File: config.mk
export PLATFORM = ihp-sg13g2
export DESIGN_NAME = rotl16_seq
export DESIGN_NICKNAME = d
export VERILOG_FILES = /design/src/rtl/rot_pkg.sv /design/src/rtl/rotl_stage.sv /design/src/rtl/rotl16_seq.sv
export SDC_FILE = /design/constraint.sdc
export NUM_CORES = 1
export LEC_CHECK = 0
export BUFFER_PORTS_ARGS = -buffer_cell sg13g2_buf_4
export CORE_MARGIN = 20
export CORE_UTILIZATION = 60
export CTS_CLUSTER_SIZE = 5
export DETAILED_ROUTE_END_ITERATION = 16
export HOLD_SLACK_MARGIN = 0.1
export PLACE_DENSITY = 0.82
export REMOVE_ABC_BUFFERS = 1
export SLEW_MARGIN = 20
export SYNTH_ARGS = -nofsm -noshare
export SYNTH_HDL_FRONTEND = slang
export SYNTH_SLANG_ARGS = --single-unit
File: constraint.sdc
create_clock -name clk -period 1.6 [get_ports clk]
set_input_delay 0.48 -clock clk [delete_from_list [all_inputs] [get_ports clk]]
set_output_delay 0.48 -clock clk [all_outputs]
set_load 0.005 [all_outputs]
File: src/rtl/rot_pkg.sv
// Shared types and mode encodings for the sequential left rotator.
// Imported by the rotator top and its single-stage helper.
package rot_pkg;

   typedef enum logic [1:0] {
      IDLE,
      SHIFT,
      DONE
   } rot_state_t;

   localparam logic ROT_MODE_ROTATE = 1'b0;
   localparam logic ROT_MODE_SHIFT  = 1'b1;

endpackage

File: src/rtl/rotl_stage.sv
// One log-shifter stage: conditionally moves d left by 2**k_pow bits,
// either wrapping the MSBs around (rotate) or zero-filling (shift).
module rotl_stage
   import rot_pkg::*;
#(
   parameter int WIDTH = 16,
   parameter int AMT_W = $clog2(WIDTH)
) (
   input  logic [WIDTH-1:0] d,
   input  logic [AMT_W-1:0] k_pow,
   input  logic             en,
   input  logic             mode,
   output logic [WIDTH-1:0] q
);

   logic [2*WIDTH-1:0] w_dbl;
   logic [WIDTH-1:0]   w_rot;
   logic [WIDTH-1:0]   w_shl;
   logic [31:0]        w_dist;

   always_comb begin
      w_dist = 32'd1 << k_pow;
      // Rotating the doubled word leaves the wrapped bits in the upper half.
      w_dbl  = {d, d} << w_dist;
      w_rot  = w_dbl[2*WIDTH-1:WIDTH];
      w_shl  = d << w_dist;
      q      = d;
      if (en) begin
         q = (mode == ROT_MODE_SHIFT) ? w_shl : w_rot;
      end
   end

endmodule

File: src/rtl/rotl16_seq.sv
// Multi-cycle left rotator / logical left shifter: one power-of-two
// stage per clock, with a start/busy/done handshake and a held result.
module rotl16_seq
   import rot_pkg::*;
#(
   parameter int WIDTH = 16,
   parameter int AMT_W = $clog2(WIDTH)
) (
   input  logic             clk,
   input  logic             reset,
   input  logic             start,
   input  logic [WIDTH-1:0] a,
   input  logic [AMT_W-1:0] amt,
   input  logic             mode,
   output logic             busy,
   output logic             done,
   output logic [WIDTH-1:0] y
);

   rot_state_t       r_state;
   rot_state_t       w_next_state;
   logic [WIDTH-1:0] r_work;
   logic [AMT_W-1:0] r_amt;
   logic             r_mode;
   logic [AMT_W-1:0] r_stg;
   logic [WIDTH-1:0] r_y;
   logic [WIDTH-1:0] w_stage_q;
   logic             w_last;

   assign w_last = (r_stg == AMT_W'(AMT_W-1));
   assign y      = r_y;

   rotl_stage #(
      .WIDTH (WIDTH),
      .AMT_W (AMT_W)
   ) u_stage (
      .d     (r_work),
      .k_pow (r_stg),
      .en    (r_amt[r_stg]),
      .mode  (r_mode),
      .q     (w_stage_q)
   );

   always_ff @(posedge clk or posedge reset) begin
      if (reset) begin
         r_state <= IDLE;
      end else begin
         r_state <= w_next_state;
      end
   end

   always_comb begin
      w_next_state = r_state;
      unique case (r_state)
         IDLE:    if (start) w_next_state = SHIFT;
         SHIFT:   if (w_last) w_next_state = DONE;
         DONE:    w_next_state = IDLE;
         default: w_next_state = IDLE;
      endcase
   end

   always_comb begin
      busy = 1'b0;
      done = 1'b0;
      unique case (r_state)
         SHIFT:   busy = 1'b1;
         DONE:    done = 1'b1;
         default: ;
      endcase
   end

   always_ff @(posedge clk or posedge reset) begin
      if (reset) begin
         r_work <= '0;
         r_amt  <= '0;
         r_mode <= ROT_MODE_ROTATE;
         r_stg  <= '0;
         r_y    <= '0;
      end else begin
         unique case (r_state)
            IDLE: begin
               if (start) begin
                  r_work <= a;
                  r_amt  <= amt;
                  r_mode <= mode;
                  r_stg  <= '0;
               end
            end
            SHIFT: begin
               r_work <= w_stage_q;
               r_stg  <= r_stg + 1'b1;
               if (w_last) begin
                  r_y <= w_stage_q;
               end
            end
            default: ;
         endcase
      end
   end

endmodule

File: ihp-sg13g2_excerpts/config.mk
# Some lines of ihp-sg13g2/config.mk
# The design's config.mk overrides what is set with ?=.
export DONT_USE_CELLS += \
sg13g2_lgcp_1 \
sg13g2_sighold \
sg13g2_slgcp_1 \
sg13g2_dfrbp_2
export CORE_MARGIN ?= 17.5
export PLACE_DENSITY ?= 0.65
export MIN_ROUTING_LAYER    ?= Metal2
export MAX_ROUTING_LAYER    ?= Metal5
File: ihp-sg13g2_excerpts/tech.lef
# Some lines of ihp-sg13g2/lef/sg13g2_tech.lef
LAYER Metal2
  TYPE ROUTING ;
  DIRECTION VERTICAL ;
  PITCH 0.48 ;
  WIDTH 0.20 ;
END Metal2
LAYER Metal3
  TYPE ROUTING ;
  DIRECTION HORIZONTAL ;
  PITCH 0.42 ;
  WIDTH 0.20 ;
END Metal3
LAYER Metal4
  TYPE ROUTING ;
  DIRECTION VERTICAL ;
  PITCH 0.48 ;
  WIDTH 0.20 ;
END Metal4
LAYER Metal5
  TYPE ROUTING ;
  DIRECTION HORIZONTAL ;
  PITCH 0.42 ;
  WIDTH 0.20 ;
END Metal5
# Some lines of ihp-sg13g2/lef/sg13g2_stdcell.lef
SITE CoreSite
  CLASS CORE ;
  SIZE 0.48 BY 3.78 ;
END CoreSite
File: ihp-sg13g2_excerpts/setRC.tcl
# Some lines of ihp-sg13g2/setRC.tcl
# Resistance in kohm and capacitance in pF, per um of wire. Final timing uses extracted values instead.
set_layer_rc -layer Metal2 -resistance 2.53519E-03 -capacitance 1.69121E-04
set_layer_rc -layer Metal3 -resistance 1.54329E-03 -capacitance 1.82832E-04
set_layer_rc -layer Metal4 -resistance 6.31424E-04 -capacitance 1.66454E-04
set_layer_rc -layer Metal5 -resistance 6.84051E-04 -capacitance 8.57431E-05
set_wire_rc -signal -resistance 2.07259E-03 -capacitance 1.73072E-04
set_wire_rc -clock -resistance 2.48603E-03 -capacitance 1.44812E-04
File: ihp-sg13g2_excerpts/cells.lib
/* An excerpt, not the whole library; the values are those that the flow read. It holds, for a
   selection of cell families, the type with the most total area after synthesis of run 1. It also
   covers part of the worst setup path after synthesis of run 1. Delay tables are given for some
   arcs of that path, cut to the rows and columns near its slews and loads. Of an arc's conditions,
   only those that set its delay on the path are kept. Other cells, attributes and tables are
   omitted. */
/* ihp-sg13g2/lib/sg13g2_stdcell_typ_1p20V_25C.lib */
library (sg13g2_stdcell_typ_1p20V_25C) {
  delay_model : table_lookup;
  capacitive_load_unit (1,pf);
  leakage_power_unit : "1pW";
  time_unit : "1ns";
  voltage_unit : "1V";
  nom_temperature : 25;
  nom_voltage : 1.2;
  operating_conditions (sg13g2_stdcell_typ_1p20V_25C) {
    process : 1;
    temperature : 25;
    voltage : 1.2;
  }
  lu_table_template (TIMING_DELAY_7x7ds1) {
    variable_1 : input_net_transition;
    variable_2 : total_output_net_capacitance;
  }
  cell (sg13g2_a21oi_1) {
    area : 9.072;
    cell_leakage_power : 114.477;
    pin (Y) {
      direction : "output";
      function : "!((A1*A2)+B1)";
      max_capacitance : 0.3;
    }
    pin (A1) {
      direction : "input";
      capacitance : 0.00301392;
      rise_capacitance : 0.00298592;
      fall_capacitance : 0.00304192;
    }
    pin (A2) {
      direction : "input";
      capacitance : 0.00304949;
      rise_capacitance : 0.00309582;
      fall_capacitance : 0.00300316;
    }
    pin (B1) {
      direction : "input";
      capacitance : 0.00287829;
      rise_capacitance : 0.0029488;
      fall_capacitance : 0.00280779;
    }
  }
  cell (sg13g2_a22oi_1) {
    area : 10.8486;
    pin (Y) {
      direction : "output";
      function : "!((A1*A2)+(B1*B2))";
      max_capacitance : 0.3;
      timing () {
        related_pin : "B1";
        timing_sense : negative_unate;
        timing_type : combinational;
        when : "(A1 * !A2)";
        cell_fall (TIMING_DELAY_7x7ds1) {
          index_1 ("0.174, 0.3294");
          index_2 ("0.001, 0.0234");
          values ( \
            "0.0807496, 0.201356", \
            "0.101953, 0.253105" \
          );
        }
      }
    }
    pin (A1) {
      direction : "input";
      capacitance : 0.00310361;
      rise_capacitance : 0.00308057;
      fall_capacitance : 0.00312665;
    }
    pin (A2) {
      direction : "input";
      capacitance : 0.00309569;
      rise_capacitance : 0.00314706;
      fall_capacitance : 0.00304433;
    }
    pin (B1) {
      direction : "input";
      capacitance : 0.00303787;
      rise_capacitance : 0.00317505;
      fall_capacitance : 0.0029007;
    }
    pin (B2) {
      direction : "input";
      capacitance : 0.00301539;
      rise_capacitance : 0.00307879;
      fall_capacitance : 0.002952;
    }
  }
  cell (sg13g2_dfrbpq_1) {
    area : 48.9888;
    cell_leakage_power : 510.516;
    pin (Q) {
      direction : "output";
      function : "IQ";
      max_capacitance : 0.3;
    }
    pin (CLK) {
      direction : "input";
      capacitance : 0.00276968;
      rise_capacitance : 0.00296935;
      fall_capacitance : 0.00253673;
    }
    pin (D) {
      direction : "input";
      capacitance : 0.00141962;
      rise_capacitance : 0.00140953;
      fall_capacitance : 0.00142972;
    }
    pin (RESET_B) {
      direction : "input";
      capacitance : 0.00508666;
      rise_capacitance : 0.00509659;
      fall_capacitance : 0.00507838;
    }
    ff (IQ,IQN) {
      clear : "RESET_B'";
      clocked_on : "CLK";
      next_state : "D";
    }
  }
  cell (sg13g2_inv_1) {
    area : 5.4432;
    pin (Y) {
      direction : "output";
      function : "!(A)";
      max_capacitance : 0.3;
      timing () {
        related_pin : "A";
        timing_sense : negative_unate;
        timing_type : combinational;
        cell_fall (TIMING_DELAY_7x7ds1) {
          index_1 ("0.0186, 0.0966");
          index_2 ("0.0234, 0.039");
          values ( \
            "0.0721482, 0.106608", \
            "0.11785, 0.155482" \
          );
        }
      }
    }
    pin (A) {
      direction : "input";
      capacitance : 0.00286745;
      rise_capacitance : 0.0029192;
      fall_capacitance : 0.00281571;
    }
  }
  cell (sg13g2_nand2_1) {
    area : 7.2576;
    cell_leakage_power : 81.2456;
    pin (Y) {
      direction : "output";
      function : "!(A*B)";
      max_capacitance : 0.3;
    }
    pin (A) {
      direction : "input";
      capacitance : 0.00288593;
      rise_capacitance : 0.00292764;
      fall_capacitance : 0.00284422;
    }
    pin (B) {
      direction : "input";
      capacitance : 0.00297812;
      rise_capacitance : 0.00309603;
      fall_capacitance : 0.0028602;
    }
  }
  cell (sg13g2_nor2_1) {
    area : 7.2576;
    cell_leakage_power : 82.9235;
    pin (Y) {
      direction : "output";
      function : "!(A+B)";
      max_capacitance : 0.3;
      timing () {
        related_pin : "B";
        timing_sense : negative_unate;
        timing_type : combinational;
        cell_rise (TIMING_DELAY_7x7ds1) {
          index_1 ("0.0186, 0.0966");
          index_2 ("0.0234, 0.039");
          values ( \
            "0.167884, 0.257977", \
            "0.203188, 0.293381" \
          );
        }
      }
    }
    pin (A) {
      direction : "input";
      capacitance : 0.00304068;
      rise_capacitance : 0.00301218;
      fall_capacitance : 0.00306918;
    }
    pin (B) {
      direction : "input";
      capacitance : 0.00291906;
      rise_capacitance : 0.00299277;
      fall_capacitance : 0.00284534;
    }
  }
  cell (sg13g2_o21ai_1) {
    area : 9.072;
    cell_leakage_power : 126.64;
    pin (Y) {
      direction : "output";
      function : "!((A1+A2)*B1)";
      max_capacitance : 0.3;
      timing () {
        related_pin : "A2";
        timing_sense : negative_unate;
        timing_type : combinational;
        cell_rise (TIMING_DELAY_7x7ds1) {
          index_1 ("0.0186, 0.0966");
          index_2 ("0.001, 0.0234");
          values ( \
            "0.0584838, 0.216364", \
            "0.0878974, 0.251992" \
          );
        }
      }
    }
    pin (A1) {
      direction : "input";
      capacitance : 0.00337155;
      rise_capacitance : 0.00346418;
      fall_capacitance : 0.00327892;
    }
    pin (A2) {
      direction : "input";
      capacitance : 0.0033406;
      rise_capacitance : 0.00352754;
      fall_capacitance : 0.00315366;
    }
    pin (B1) {
      direction : "input";
      capacitance : 0.00320963;
      rise_capacitance : 0.00329962;
      fall_capacitance : 0.00311964;
    }
  }
}
Use of the excerpt's cells after synthesis of run 1
{"cell_type": "dfrbpq_1", "count": 43, "area_um2": 2106.5}
{"cell_type": "o21ai_1", "count": 68, "area_um2": 616.9}
{"cell_type": "a21oi_1", "count": 40, "area_um2": 362.9}
{"cell_type": "nor2_1", "count": 42, "area_um2": 304.8}
{"cell_type": "a22oi_1", "count": 28, "area_um2": 303.8}
{"cell_type": "nand2_1", "count": 39, "area_um2": 283.0}
{"cell_type": "inv_1", "count": 23, "area_um2": 125.2}
{"cell_type": "other types (26)", "count": 171, "area_um2": 1917.8}
{"cell_type": "total", "count": 454, "area_um2": 6020.9}

Slew, load and delay along the worst setup path after synthesis of run 1
No wires, ideal clock.
{"block": "synth_launch", "path_kind": "input-to-reg", "port_arrival_ns": 0.4800}
{"cell_type": "inv_1", "pins": "A->Y", "edges": "rise->fall", "input_transition_ns": 0.0000, "fanout": 10, "load_pF": 0.0299, "arc_delay_ns": 0.0753}
{"cell_type": "nor2_1", "pins": "B->Y", "edges": "fall->rise", "input_transition_ns": 0.0917, "fanout": 8, "load_pF": 0.0253, "arc_delay_ns": 0.2122}
{"cell_type": "a22oi_1", "pins": "B1->Y", "edges": "rise->fall", "input_transition_ns": 0.2247, "fanout": 1, "load_pF": 0.0032, "arc_delay_ns": 0.1002}
{"cell_type": "o21ai_1", "pins": "A2->Y", "edges": "fall->rise", "input_transition_ns": 0.0725, "fanout": 1, "load_pF": 0.0027, "arc_delay_ns": 0.0911}
{"cell_type": "a21o_1", "pins": "B1->X", "edges": "rise->rise", "input_transition_ns": 0.0712, "fanout": 1, "load_pF": 0.0014, "arc_delay_ns": 0.0771}
{"block": "synth_path_end", "arrival_time_ns": 1.0359, "required_time_ns": 1.4833, "setup_slack_ns": 0.4474}

==> qor.csv, run 1 <==
metric,value,unit
status,finished clean,
yosys-top-cells-area,"dfrbpq_1 (35%), o21ai_1 (10%), a21oi_1 (6.0%), nor2_1 (5.1%), a22oi_1 (5.0%)",
hold_viol,0,
dr.pass1.iters,4,
die_h,140,um
track_usage,10.9,%
grt_overflow,0,
portBuffers,41,
crit_path_top_delay_cell,dfrbpq_1,
hold_depth,2,
area_growth,13.1,%
drv_fanout,0,
gp_congestion,0.617,
critPathMaxStageDelay,0.27,ns
cts-root-buf,buf_4,
netlist_area,6020,um^2
cp.required,1.71,ns
path_clk_slew,0.05,ns
initial_utilization,63.8,%
min_from,y[11]$_DFFE_PP0P_,
postCtsSetupRepairBufs,0,
wirelength,15700,um
vdd_ir_drop_max,0.0142,V
cts_sinks,43,
power_density,979,nW/um^2
drive_above_1_share,13.0,%
path_cells,buf_1 > buf_1 > and2_1 > nor3_1 > or4_1 > o21ai_1 > a22oi_1 > a21oi_1,
insertion_delay,0.24,ns
synth.yosys.seq_area_share,35.0,%
cts_tree,built,
slew_headroom,85.3,%
synth_cell_types,33,
row_count,25,
crit_type,register to register,
ys_ff_latch,43,
syn_area_per_cell,13.3,um^2
synth-main-ff-cell,dfrbpq_1,
slew_viol_final,0,
antenna_left,0,
fin_area,6810,um^2
reg2reg_depth,8,
yosys_warnings,1,
grt_first_pass_wirelength,24000,um
dpl.hpwl,12600,um
place_ws,0.102,ns
arrival,1.63,ns
grt_setup_unrepaired,no,
via_count,3853,
antenna_cells,0,
dieArea,19700,um^2
cts_buffer_depth,2,
cp-startpoint,r_stg[0]$_DFFE_PP0P_,
die_x,140,um
min-delay-path-class,register to register,
avgRoutedWirePerCell,29.7,um
antenna_found_initial,0,
grt_max_degree,9,
cp-start-kind,register,
worstSetupEndpointType,register,
placed_cell_area,6650,um^2
period_share,95.0,%
htreeDepth,3,
syn_inst,454,
period_minus_slack,1.52,ns
core,9430,um^2
drv_cap,0,
synth_top_area_share,35.0,%
drcViolationCount,0,
finalClockSkew,0.00578,ns
max_freq,658,MHz
tightest_slew,0.367,ns
io_pins,42,
r2r_start,r_stg[0]$_DFFE_PP0P_,
fin_nets,550,
drtIter0Drc,347,
yosysTopAreaCell,dfrbpq_1,
via_per_inst,7.28,
cts_made_buffers,9,
cpMostUsedCell,buf_1,
crit_fanout,8,
grt_pass1_vias,3578,
p_leak,199,nW
worst_slack,0.0804,ns
tap_cells,0,
setup_viol,0,
-- through the flow --
stage	hold slack (ns)	utilization (%)	std cells	setup TNS, ns	power [mW]
global placement	0.274	70.5	515	0	6.00
floorplan	0.270	-	408	-6.31	4.60
finish	0.292	72.2	529	0	6.67
CTS	0.294	72.2	529	0	6.56
detailed placement	0.281	70.5	515	0	6.08
global route	0.318	72.2	529	0	7.01
-- where the power goes --
group          total [mW]  internal, mW  switching (mW)
Clock               0.466         0.216           0.250
Combinational        3.65          1.49            2.16
Sequential           2.55          2.16           0.387
Total                6.67          3.87            2.80
-- flip-flops by register name (all words and copies together), names as in the netlist --
signal   cells
r_amt        4
r_mode       1
r_state      2
r_stg        4
r_work      16
y           16
-- cell usage after synthesis, types with 3 or more instances --
cell,number
nand3_1,8
nor4_1,8
nor2b_1,18
nor3_1,9
and2_1,6
inv_1,23
nor2_1,42
o21ai_1,68
nand2b_1,17
a221oi_1,17
a22oi_1,28
a21o_1,10
mux2_1,4
inv_2,3
nand2_1,39
buf_2,18
or2_1,10
buf_4,5
buf_1,20
dfrbpq_1,43
a21oi_1,40
-- worst paths after layout --
| check | end | slack [ns] |
|---|---|---|
| setup reg to reg | r_work[9]$_DFFE_PP0P_ | 0.08 |
| setup / recovery | r_work[9]$_DFFE_PP0P_ | 0.08 |
| max in group asynchronous | r_work[10]$_DFFE_PP0P_ | 0.69 |
| min in group asynchronous | y[15]$_DFFE_PP0P_ | 0.59 |
| hold reg to reg | y[11]$_DFFE_PP0P_ | 0.29 |
| hold / removal | y[11]$_DFFE_PP0P_ | 0.29 |
-- routing by layer --
| layer | vias up | wire length (um) | track usage (%) |
|---|---|---|---|
| Metal1 | 1776 | - | - |
| Metal2 | 1755 | 6770 | 25.9 |
| Metal3 | 290 | 7150 | 17.8 |
| Metal4 | 32 | 1580 | 0.740 |
| Metal5 | - | 227 | 0 |
-- final cells by class --
class	instances	area [um^2]
Clock buffer	9	131
Clock inverter	5	27.2
Fill cell	481	2620
Inverter	26	147
Multi-Input combinational cell	339	3270
Sequential cell	43	2110
Timing Repair Buffer	107	1130
-- cell usage in the layout, fill, tap and decap left out, drive strengths merged --
master  count
a22oi      28
nor2       44
or2        10
nand3b      1
mux4        2
nor2b      18
mux2        4
nor3       10
inv        31
and3        2
o21ai      68
dfrbpq     43
a221oi     17
nand3       8
a21oi      40
nand2      40
and2        6
buf       116
nand4       2
a21o       10
and4        1
or4         2
nand2b     17
nor4        9
-- worst max-delay path, delay by kind of cell, from the launching register on --
kind	cells	cell delay, ns
simple gates	3	0.39
buf+inv	2	0.42
compound gates	3	0.31
flops	1	0.27
-- kinds of logic (layout without fill, tap and decap cells) --
| family | count (synthesis) | in the layout | share of synthesized area (%) |
|---|---|---|---|
| buffers and inverters | 72 | 147 | 10.7 |
| flip-flops | 43 | 43 | 35.0 |
| AO/OA/AOI/OAI | 163 | 163 | 27.5 |
| multiplexers | 6 | 6 | 2.47 |
| AND/OR/NAND/NOR | 170 | 170 | 24.3 |
-- what timing repair did --
action | 4_1_cts | 5_1_grt
endpoints found under the setup margin | 0 | 3
hold buffers | 0 | 0
resized for setup | 0 | 1
Power figures use the tool's default switching activity.
==> run 2: changes to the inputs <==
--- a/config.mk
+++ b/config.mk
@@ -6,6 +6,7 @@
 export NUM_CORES = 1
 export LEC_CHECK = 0
 export BUFFER_PORTS_ARGS = -buffer_cell sg13g2_buf_4
+export CAP_MARGIN = 20
 export CORE_MARGIN = 20
 export CORE_UTILIZATION = 60
 export CTS_CLUSTER_SIZE = 5
@@ -13,6 +14,7 @@
 export HOLD_SLACK_MARGIN = 0.1
 export PLACE_DENSITY = 0.82
 export REMOVE_ABC_BUFFERS = 1
+export SETUP_SLACK_MARGIN = 0.5
 export SLEW_MARGIN = 20
 export SYNTH_ARGS = -nofsm -noshare
 export SYNTH_HDL_FRONTEND = slang
==> constraint.sdc (replaced) <==
create_clock -name clk -period 1.6 [get_ports clk]
set_input_delay 0.48 -clock clk [delete_from_list [all_inputs] [get_ports clk]]
set_output_delay 0.48 -clock clk [all_outputs]
set_load 0.05 [all_outputs]
==> run 2 against run 1 <==
Clock-buffer cell count unchanged. Power grew 30%. Flip-flop and latch count unchanged.
==> qor.csv, run 2 (synthesis results as in run 1) <==
metric,value,unit,change
antenna_found_initial,0,,unchanged
min-delay-path-class,register to register,,
path_clk_slew,0.05,ns,about the same
seqPwrFrac,30.5,%,-7.7 points
critPathMaxStageDelay,0.24,ns,-0.03 ns
tap_cells,0,,unchanged
core,9430,um^2,unchanged
die_h,140,um,unchanged
p_sw,3.87,mW,+38%
cellInternalPower,4.78,mW,+24%
grt_pass1_vias,3991,,+12%
worstPathBufferInverterCount,4,,+2
place_ws,0.132,ns,+0.0300 ns
insertion_delay,0.24,ns,about the same
tightest_slew,0.384,ns,+0.0163 ns
r2r_start,r_stg[1]$_DFFE_PP0P_,,
cts_buffer_depth,2,,unchanged
critical_path.top_delay_family,buffers and inverters,,
period_minus_slack,1.40,ns,-0.115 ns
fillers,308,,-36%
antenna_cells,0,,unchanged
multi_input_area,3490,um^2,+6.7%
slew_headroom,84.7,%,-0.65 points
top_layer,Metal5,,
cp-start-kind,register,,
swShare,44.7,%,+2.7 points
cts_made_buffers,9,,unchanged
avgRoutedWirePerCell,35.1,um,+18%
path_cells,buf_8 > buf_16 > nand2_2 > nor4_2 > buf_2 > a221oi_1 > buf_2 > o21ai_1,,
placed_cell_area,6650,um^2,-0.11%
status,finished clean,,
whs,0.290,ns,-0.00215 ns
crit_type,register to register,,
via_per_inst,7.85,,+7.8%
share_comb_of_total_power,63.9,%,+9.1 points
dpl.hpwl,12500,um,-0.85%
cpMostUsedCell,buf_2,,
die_x,140,um,unchanged
drive_above_1_share,28.3,%,+15 points
reg2reg_depth,8,,unchanged
period_share,87.8,%,-7.2 points
drv_cap,0,,unchanged
dr.pass1.iters,5,,+1
row_count,25,,unchanged
grt_overflow,0,,unchanged
slew_viol_final,0,,unchanged
gp_congestion,0.612,,-0.87%
drtIter0Drc,631,,+82%
p_leak,170,nW,-14%
dp_cells,514,,-0.19%
io_pins,42,,unchanged
final_cell_mix,"buf_1 (73), o21ai_1 (68), buf_4 (56)",,
grt_max_degree,9,,unchanged
fin_area,8020,um^2,+18%
fin_nets,615,,+12%
final_cells,594,,+12%
grt_first_pass_wirelength,27600,um,+15%
metal2Wirelength,7990,um,+18%
cts_tree,built,,
finalClockSkew,0.00662,ns,+0.000838 ns
cp-startpoint,r_stg[1]$_DFFE_PP0P_,,
max_freq,712,MHz,+8.2%
hold_buffers,0,,unchanged
seqCellArea,2120,um^2,+0.52%
portBuffers,41,,unchanged
hold_viol,0,,unchanged
htreeDepth,3,,unchanged
worstSetupEndpointType,register,,
final_core_util,85.0,%,+13 points
area_growth,33.1,%,
vdd_ir_drop_max,0.0115,V,-19%
crit_path_end,r_work[1]$_DFFE_PP0P_,,
initial_utilization,63.8,%,unchanged
r2r-end,r_work[1]$_DFFE_PP0P_,,
cp.required,1.70,ns,about the same
mostFrequentLayoutCell,buf_1,,
drcViolationCount,0,,unchanged
dieArea,19700,um^2,unchanged
grt_setup_unrepaired,yes,,
worst_slack,0.195,ns,+0.115 ns
arrival,1.50,ns,-0.13 ns
metal4_length,4430,um,+180%
cts_sinks,43,,unchanged
crit_fanout,6,,-2
via_count,4665,,+21%
crit_cells,8,,unchanged
power_density,1080,nW/um^2,+10%
crit_path_top_delay_cell,dfrbpq_2,,
antenna_left,0,,unchanged
drv_fanout,0,,unchanged
reg2reg_slack,0.20,ns,+0.11 ns
track_usage,12.5,%,+1.7 points
wirelength,20900,um,+33%
min_from,y[10]$_DFFE_PP0P_,,
setup_viol,0,,unchanged
cts-root-buf,buf_4,,
pwr-share-clk,5.6,%,-1.4 points
metal3_length,7830,um,+9.6%
## run 2: cell types whose count changed in the layout (fill, tap and decap cells not counted), sizes merged
cell | previous run | this run
buf | 116 | 181
## run 2: power by group through the flow
stage / clock [mW] / sequential, mW / combinational [mW]
final: 0.485 / 2.64 / 5.53
after global routing: 0.523 / 2.67 / 5.73
after CTS: 0.476 / 2.55 / 4.63
after detailed placement: 0 / 2.55 / 3.81
after global placement: 0 / 2.55 / 3.75
after floorplan: 0 / 2.83 / 2.07
## run 2: worst min-delay path by stage
stage,endpoint,depth (start not counted)
global route,y[11]$_DFFE_PP0P_,2
floorplan,r_amt[1]$_DFFE_PP0P_,2
finish,y[10]$_DFFE_PP0P_,2
detailed placement,y[2]$_DFFE_PP0P_,2
global placement,y[13]$_DFFE_PP0P_,2
CTS,y[10]$_DFFE_PP0P_,2
## run 2: area by class of cell
type,count,share of cell area (%)
repair buffers,172,25.9
flip-flops and latches,43,26.4
multi-input cells,339,43.5
clock buffers,9,1.63
inverters,26,2.17
clock inverters,5,0.340
## run 2: worst min-delay path, stage by stage, from the launching register on
cell	delay (ns)
dfrbpq_1	0.19
nand2_1	0.04
o21ai_1	0.04
## run 2: metrics by stage
| step | setup TNS (ns) | power (mW) |
|---|---|---|
| 2_1_floorplan | -6.33 | 4.89 |
| 4_1_cts | 0 | 7.66 |
| 6_report | 0 | 8.65 |
| 3_5_place_dp | 0 | 6.37 |
| 5_1_grt | 0 | 8.92 |
| 3_3_place_gp | 0 | 6.29 |
## run 2: layer usage
metal | up-vias | track usage [%]
Metal4 | 108 | 2.32
Metal2 | 2001 | 30.2
Metal3 | 652 | 19.1
Metal5 | - | 0.237
Metal1 | 1904 | -
## run 2: what timing repair did
action / 4_1_cts / 5_1_grt
setup endpoints to repair: 42 / 46
pin swaps: 28 / 29
setup buffers: 43 / 23
gates resized for setup: 91 / 45
==> run 3: changes to the inputs <==
--- a/config.mk
+++ b/config.mk
@@ -5,12 +5,12 @@
 export SDC_FILE = /design/constraint.sdc
 export NUM_CORES = 1
 export LEC_CHECK = 0
-export BUFFER_PORTS_ARGS = -buffer_cell sg13g2_buf_4
 export CAP_MARGIN = 20
 export CORE_MARGIN = 20
-export CORE_UTILIZATION = 60
+export CORE_UTILIZATION = 64
 export CTS_CLUSTER_SIZE = 5
 export DETAILED_ROUTE_END_ITERATION = 16
+export DONT_BUFFER_PORTS = 1
 export HOLD_SLACK_MARGIN = 0.1
 export PLACE_DENSITY = 0.82
 export REMOVE_ABC_BUFFERS = 1
==> run 3 against run 2 <==
Design area down 4.7%. Wire length down 2.3%. Sequential share of layout area up 1.3 points. Highest routed layer unchanged. Non-clock buffer count down 24. Maximum frequency down 2.2%. Core utilization up 2.3 points.
==> qor.csv, run 3 (synthesis results as in run 1) <==
metric,value,unit,change
status,finished clean,,
avgRoutedWirePerCell,35.8,um,+1.9%
critical_path.top_delay_family,buffers and inverters,,
dpl.hpwl,11600,um,-7.3%
die_h,137,um,-2.3%
crit_type,register to register,,
cts_made_buffers,9,,unchanged
cp.required,1.71,ns,about the same
tightest_slew,0.374,ns,-0.00982 ns
cp-start-kind,register,,
drv_cap,0,,unchanged
antenna_left,0,,unchanged
crit_path_top_delay_cell,dfrbpq_2,,
drcViolationCount,0,,unchanged
arrival,1.55,ns,+0.05 ns
period_share,89.8,%,+2.0 points
grt_overflow,0,,unchanged
antenna_cells,0,,unchanged
drv_fanout,0,,unchanged
via_count,4558,,-2.3%
fin_nets,591,,-3.9%
finalClockSkew,0.0114,ns,+0.00481 ns
worstPathBufferInverterCount,4,,unchanged
reg2reg_slack,0.16,ns,-0.03 ns
portBuffers,0,,-100%
fillers,248,,-19%
insertion_delay,0.24,ns,about the same
drtIter0Drc,784,,+24%
min_from,r_amt[1]$_DFFE_PP0P_,,
mostFrequentLayoutCell,buf_1,,
slew_headroom,85.1,%,+0.39 points
grt_first_pass_wirelength,27500,um,-0.34%
cts_sinks,43,,unchanged
grt_setup_unrepaired,yes,,
crit_path_end,r_work[13]$_DFFE_PP0P_,,
r2r_start,r_stg[0]$_DFFE_PP0P_,,
antenna_found_initial,0,,unchanged
htreeDepth,3,,unchanged
critPathMaxStageDelay,0.28,ns,+0.04 ns
tap_cells,0,,unchanged
whs,0.342,ns,+0.0525 ns
core,8750,um^2,-7.2%
gp_congestion,0.591,,-3.5%
slew_viol_final,0,,unchanged
grt_pass1_vias,3858,,-3.3%
min-delay-path-class,register to register,,
dr.pass1.iters,5,,unchanged
vdd_ir_drop_max,0.0135,V,+18%
wirelength,20400,um,-2.3%
drive_above_1_share,25.4,%,-2.8 points
die_x,137,um,-2.3%
cts_tree,built,,
worstSetupEndpointType,register,,
hold_viol,0,,unchanged
dieArea,18800,um^2,-4.5%
grt_max_degree,9,,unchanged
r2r-end,r_work[13]$_DFFE_PP0P_,,
tns,0,ns,unchanged
initial_utilization,68.8,%,+5.0 points
cts-root-buf,buf_4,,
path_cells,buf_4 > buf_8 > mux4_1 > buf_1 > buf_4 > o21ai_1 > a221oi_1 > nor2_1,,
final_cell_mix,"buf_1 (82), o21ai_1 (68), dfrbpq_1 (37)",,
cp-startpoint,r_stg[0]$_DFFE_PP0P_,,
reg2reg_depth,8,,unchanged
period_minus_slack,1.44,ns,+0.0321 ns
power_density,1130,nW/um^2,+4.5%
via_per_inst,8.00,,+1.8%
crit_fanout,8,,+2
setup_viol,0,,unchanged
crit_cells,8,,unchanged
p_leak,148,nW,-13%
io_pins,42,,unchanged
track_usage,12.9,%,+0.39 points
row_count,24,,-4.0%
path_clk_slew,0.04,ns,about the same
area_growth,26.8,%,
cts_buffer_depth,2,,unchanged
cpMostUsedCell,buf_4,,
max_freq,696,MHz,-2.2%
run 3: cell types whose count changed in the layout (fill, tap and decap cells not counted), sizes merged:
cell	change
buf	-24
run 3: worst register-to-register path, stage by stage, from the launching register on:
cell and delay [ns]:
dfrbpq_2 0.28, buf_4 0.14, buf_8 0.07, mux4_1 0.25, buf_1 0.09, buf_4 0.11, o21ai_1 0.19, a221oi_1 0.11
nor2_1 0.08
run 3: worst min-delay path by stage:
stage | endpoint | slack (ns) | cells after the start
6_report | r_amt[1]$_DFFE_PP0P_ | 0.34 | 2
5_1_grt | r_amt[0]$_DFFE_PP0P_ | 0.33 | 2
4_1_cts | r_amt[3]$_DFFE_PP0P_ | 0.34 | 2
3_5_place_dp | r_amt[2]$_DFFE_PP0P_ | 0.33 | 2
3_3_place_gp | r_amt[1]$_DFFE_PP0P_ | 0.32 | 2
2_1_floorplan | r_amt[1]$_DFFE_PP0P_ | 0.29 | 2
run 3: layer usage:
metal   track usage, %  vias up  routed length [um]
Metal1               -     1859                   -
Metal2            32.0     2004                7910
Metal3            19.4      633                8150
Metal4            2.18       62                3960
Metal5               0        -                 385
run 3: what timing repair did:
action | 4_1_cts | 5_1_grt
gates cloned | 0 | 0
endpoints found under the setup margin | 40 | 42
setup buffers | 64 | 21
hold buffers | 0 | 0
resized for setup | 100 | 50
pin swaps | 41 | 31
run 3: area by class of cell:
cell class,count,area [um^2],share of cell area [%]
Clock inverter,5,27.2,0.356
Multi-Input combinational cell,339,3560,46.6
Sequential cell,43,2120,27.7
Clock buffer,9,131,1.71
Inverter,26,167,2.19
Timing Repair Buffer,148,1640,21.4
run 3: metrics by stage:
stage	cell area (um^2)	setup slack, ns	cells	power [mW]	util (%)
2_1_floorplan	5530	-0.402	408	4.89	-
3_3_place_gp	6030	0.151	471	6.00	68.9
3_5_place_dp	6030	0.117	471	6.05	68.9
4_1_cts	7190	0.346	549	7.49	82.2
5_1_grt	7640	0.130	570	8.86	87.3
6_report	7640	0.163	570	8.61	87.3
run 3: where the power goes:
group	internal (mW)	switching, mW
sequential	2.17	0.709
clock	0.216	0.266
combinational	2.32	2.93
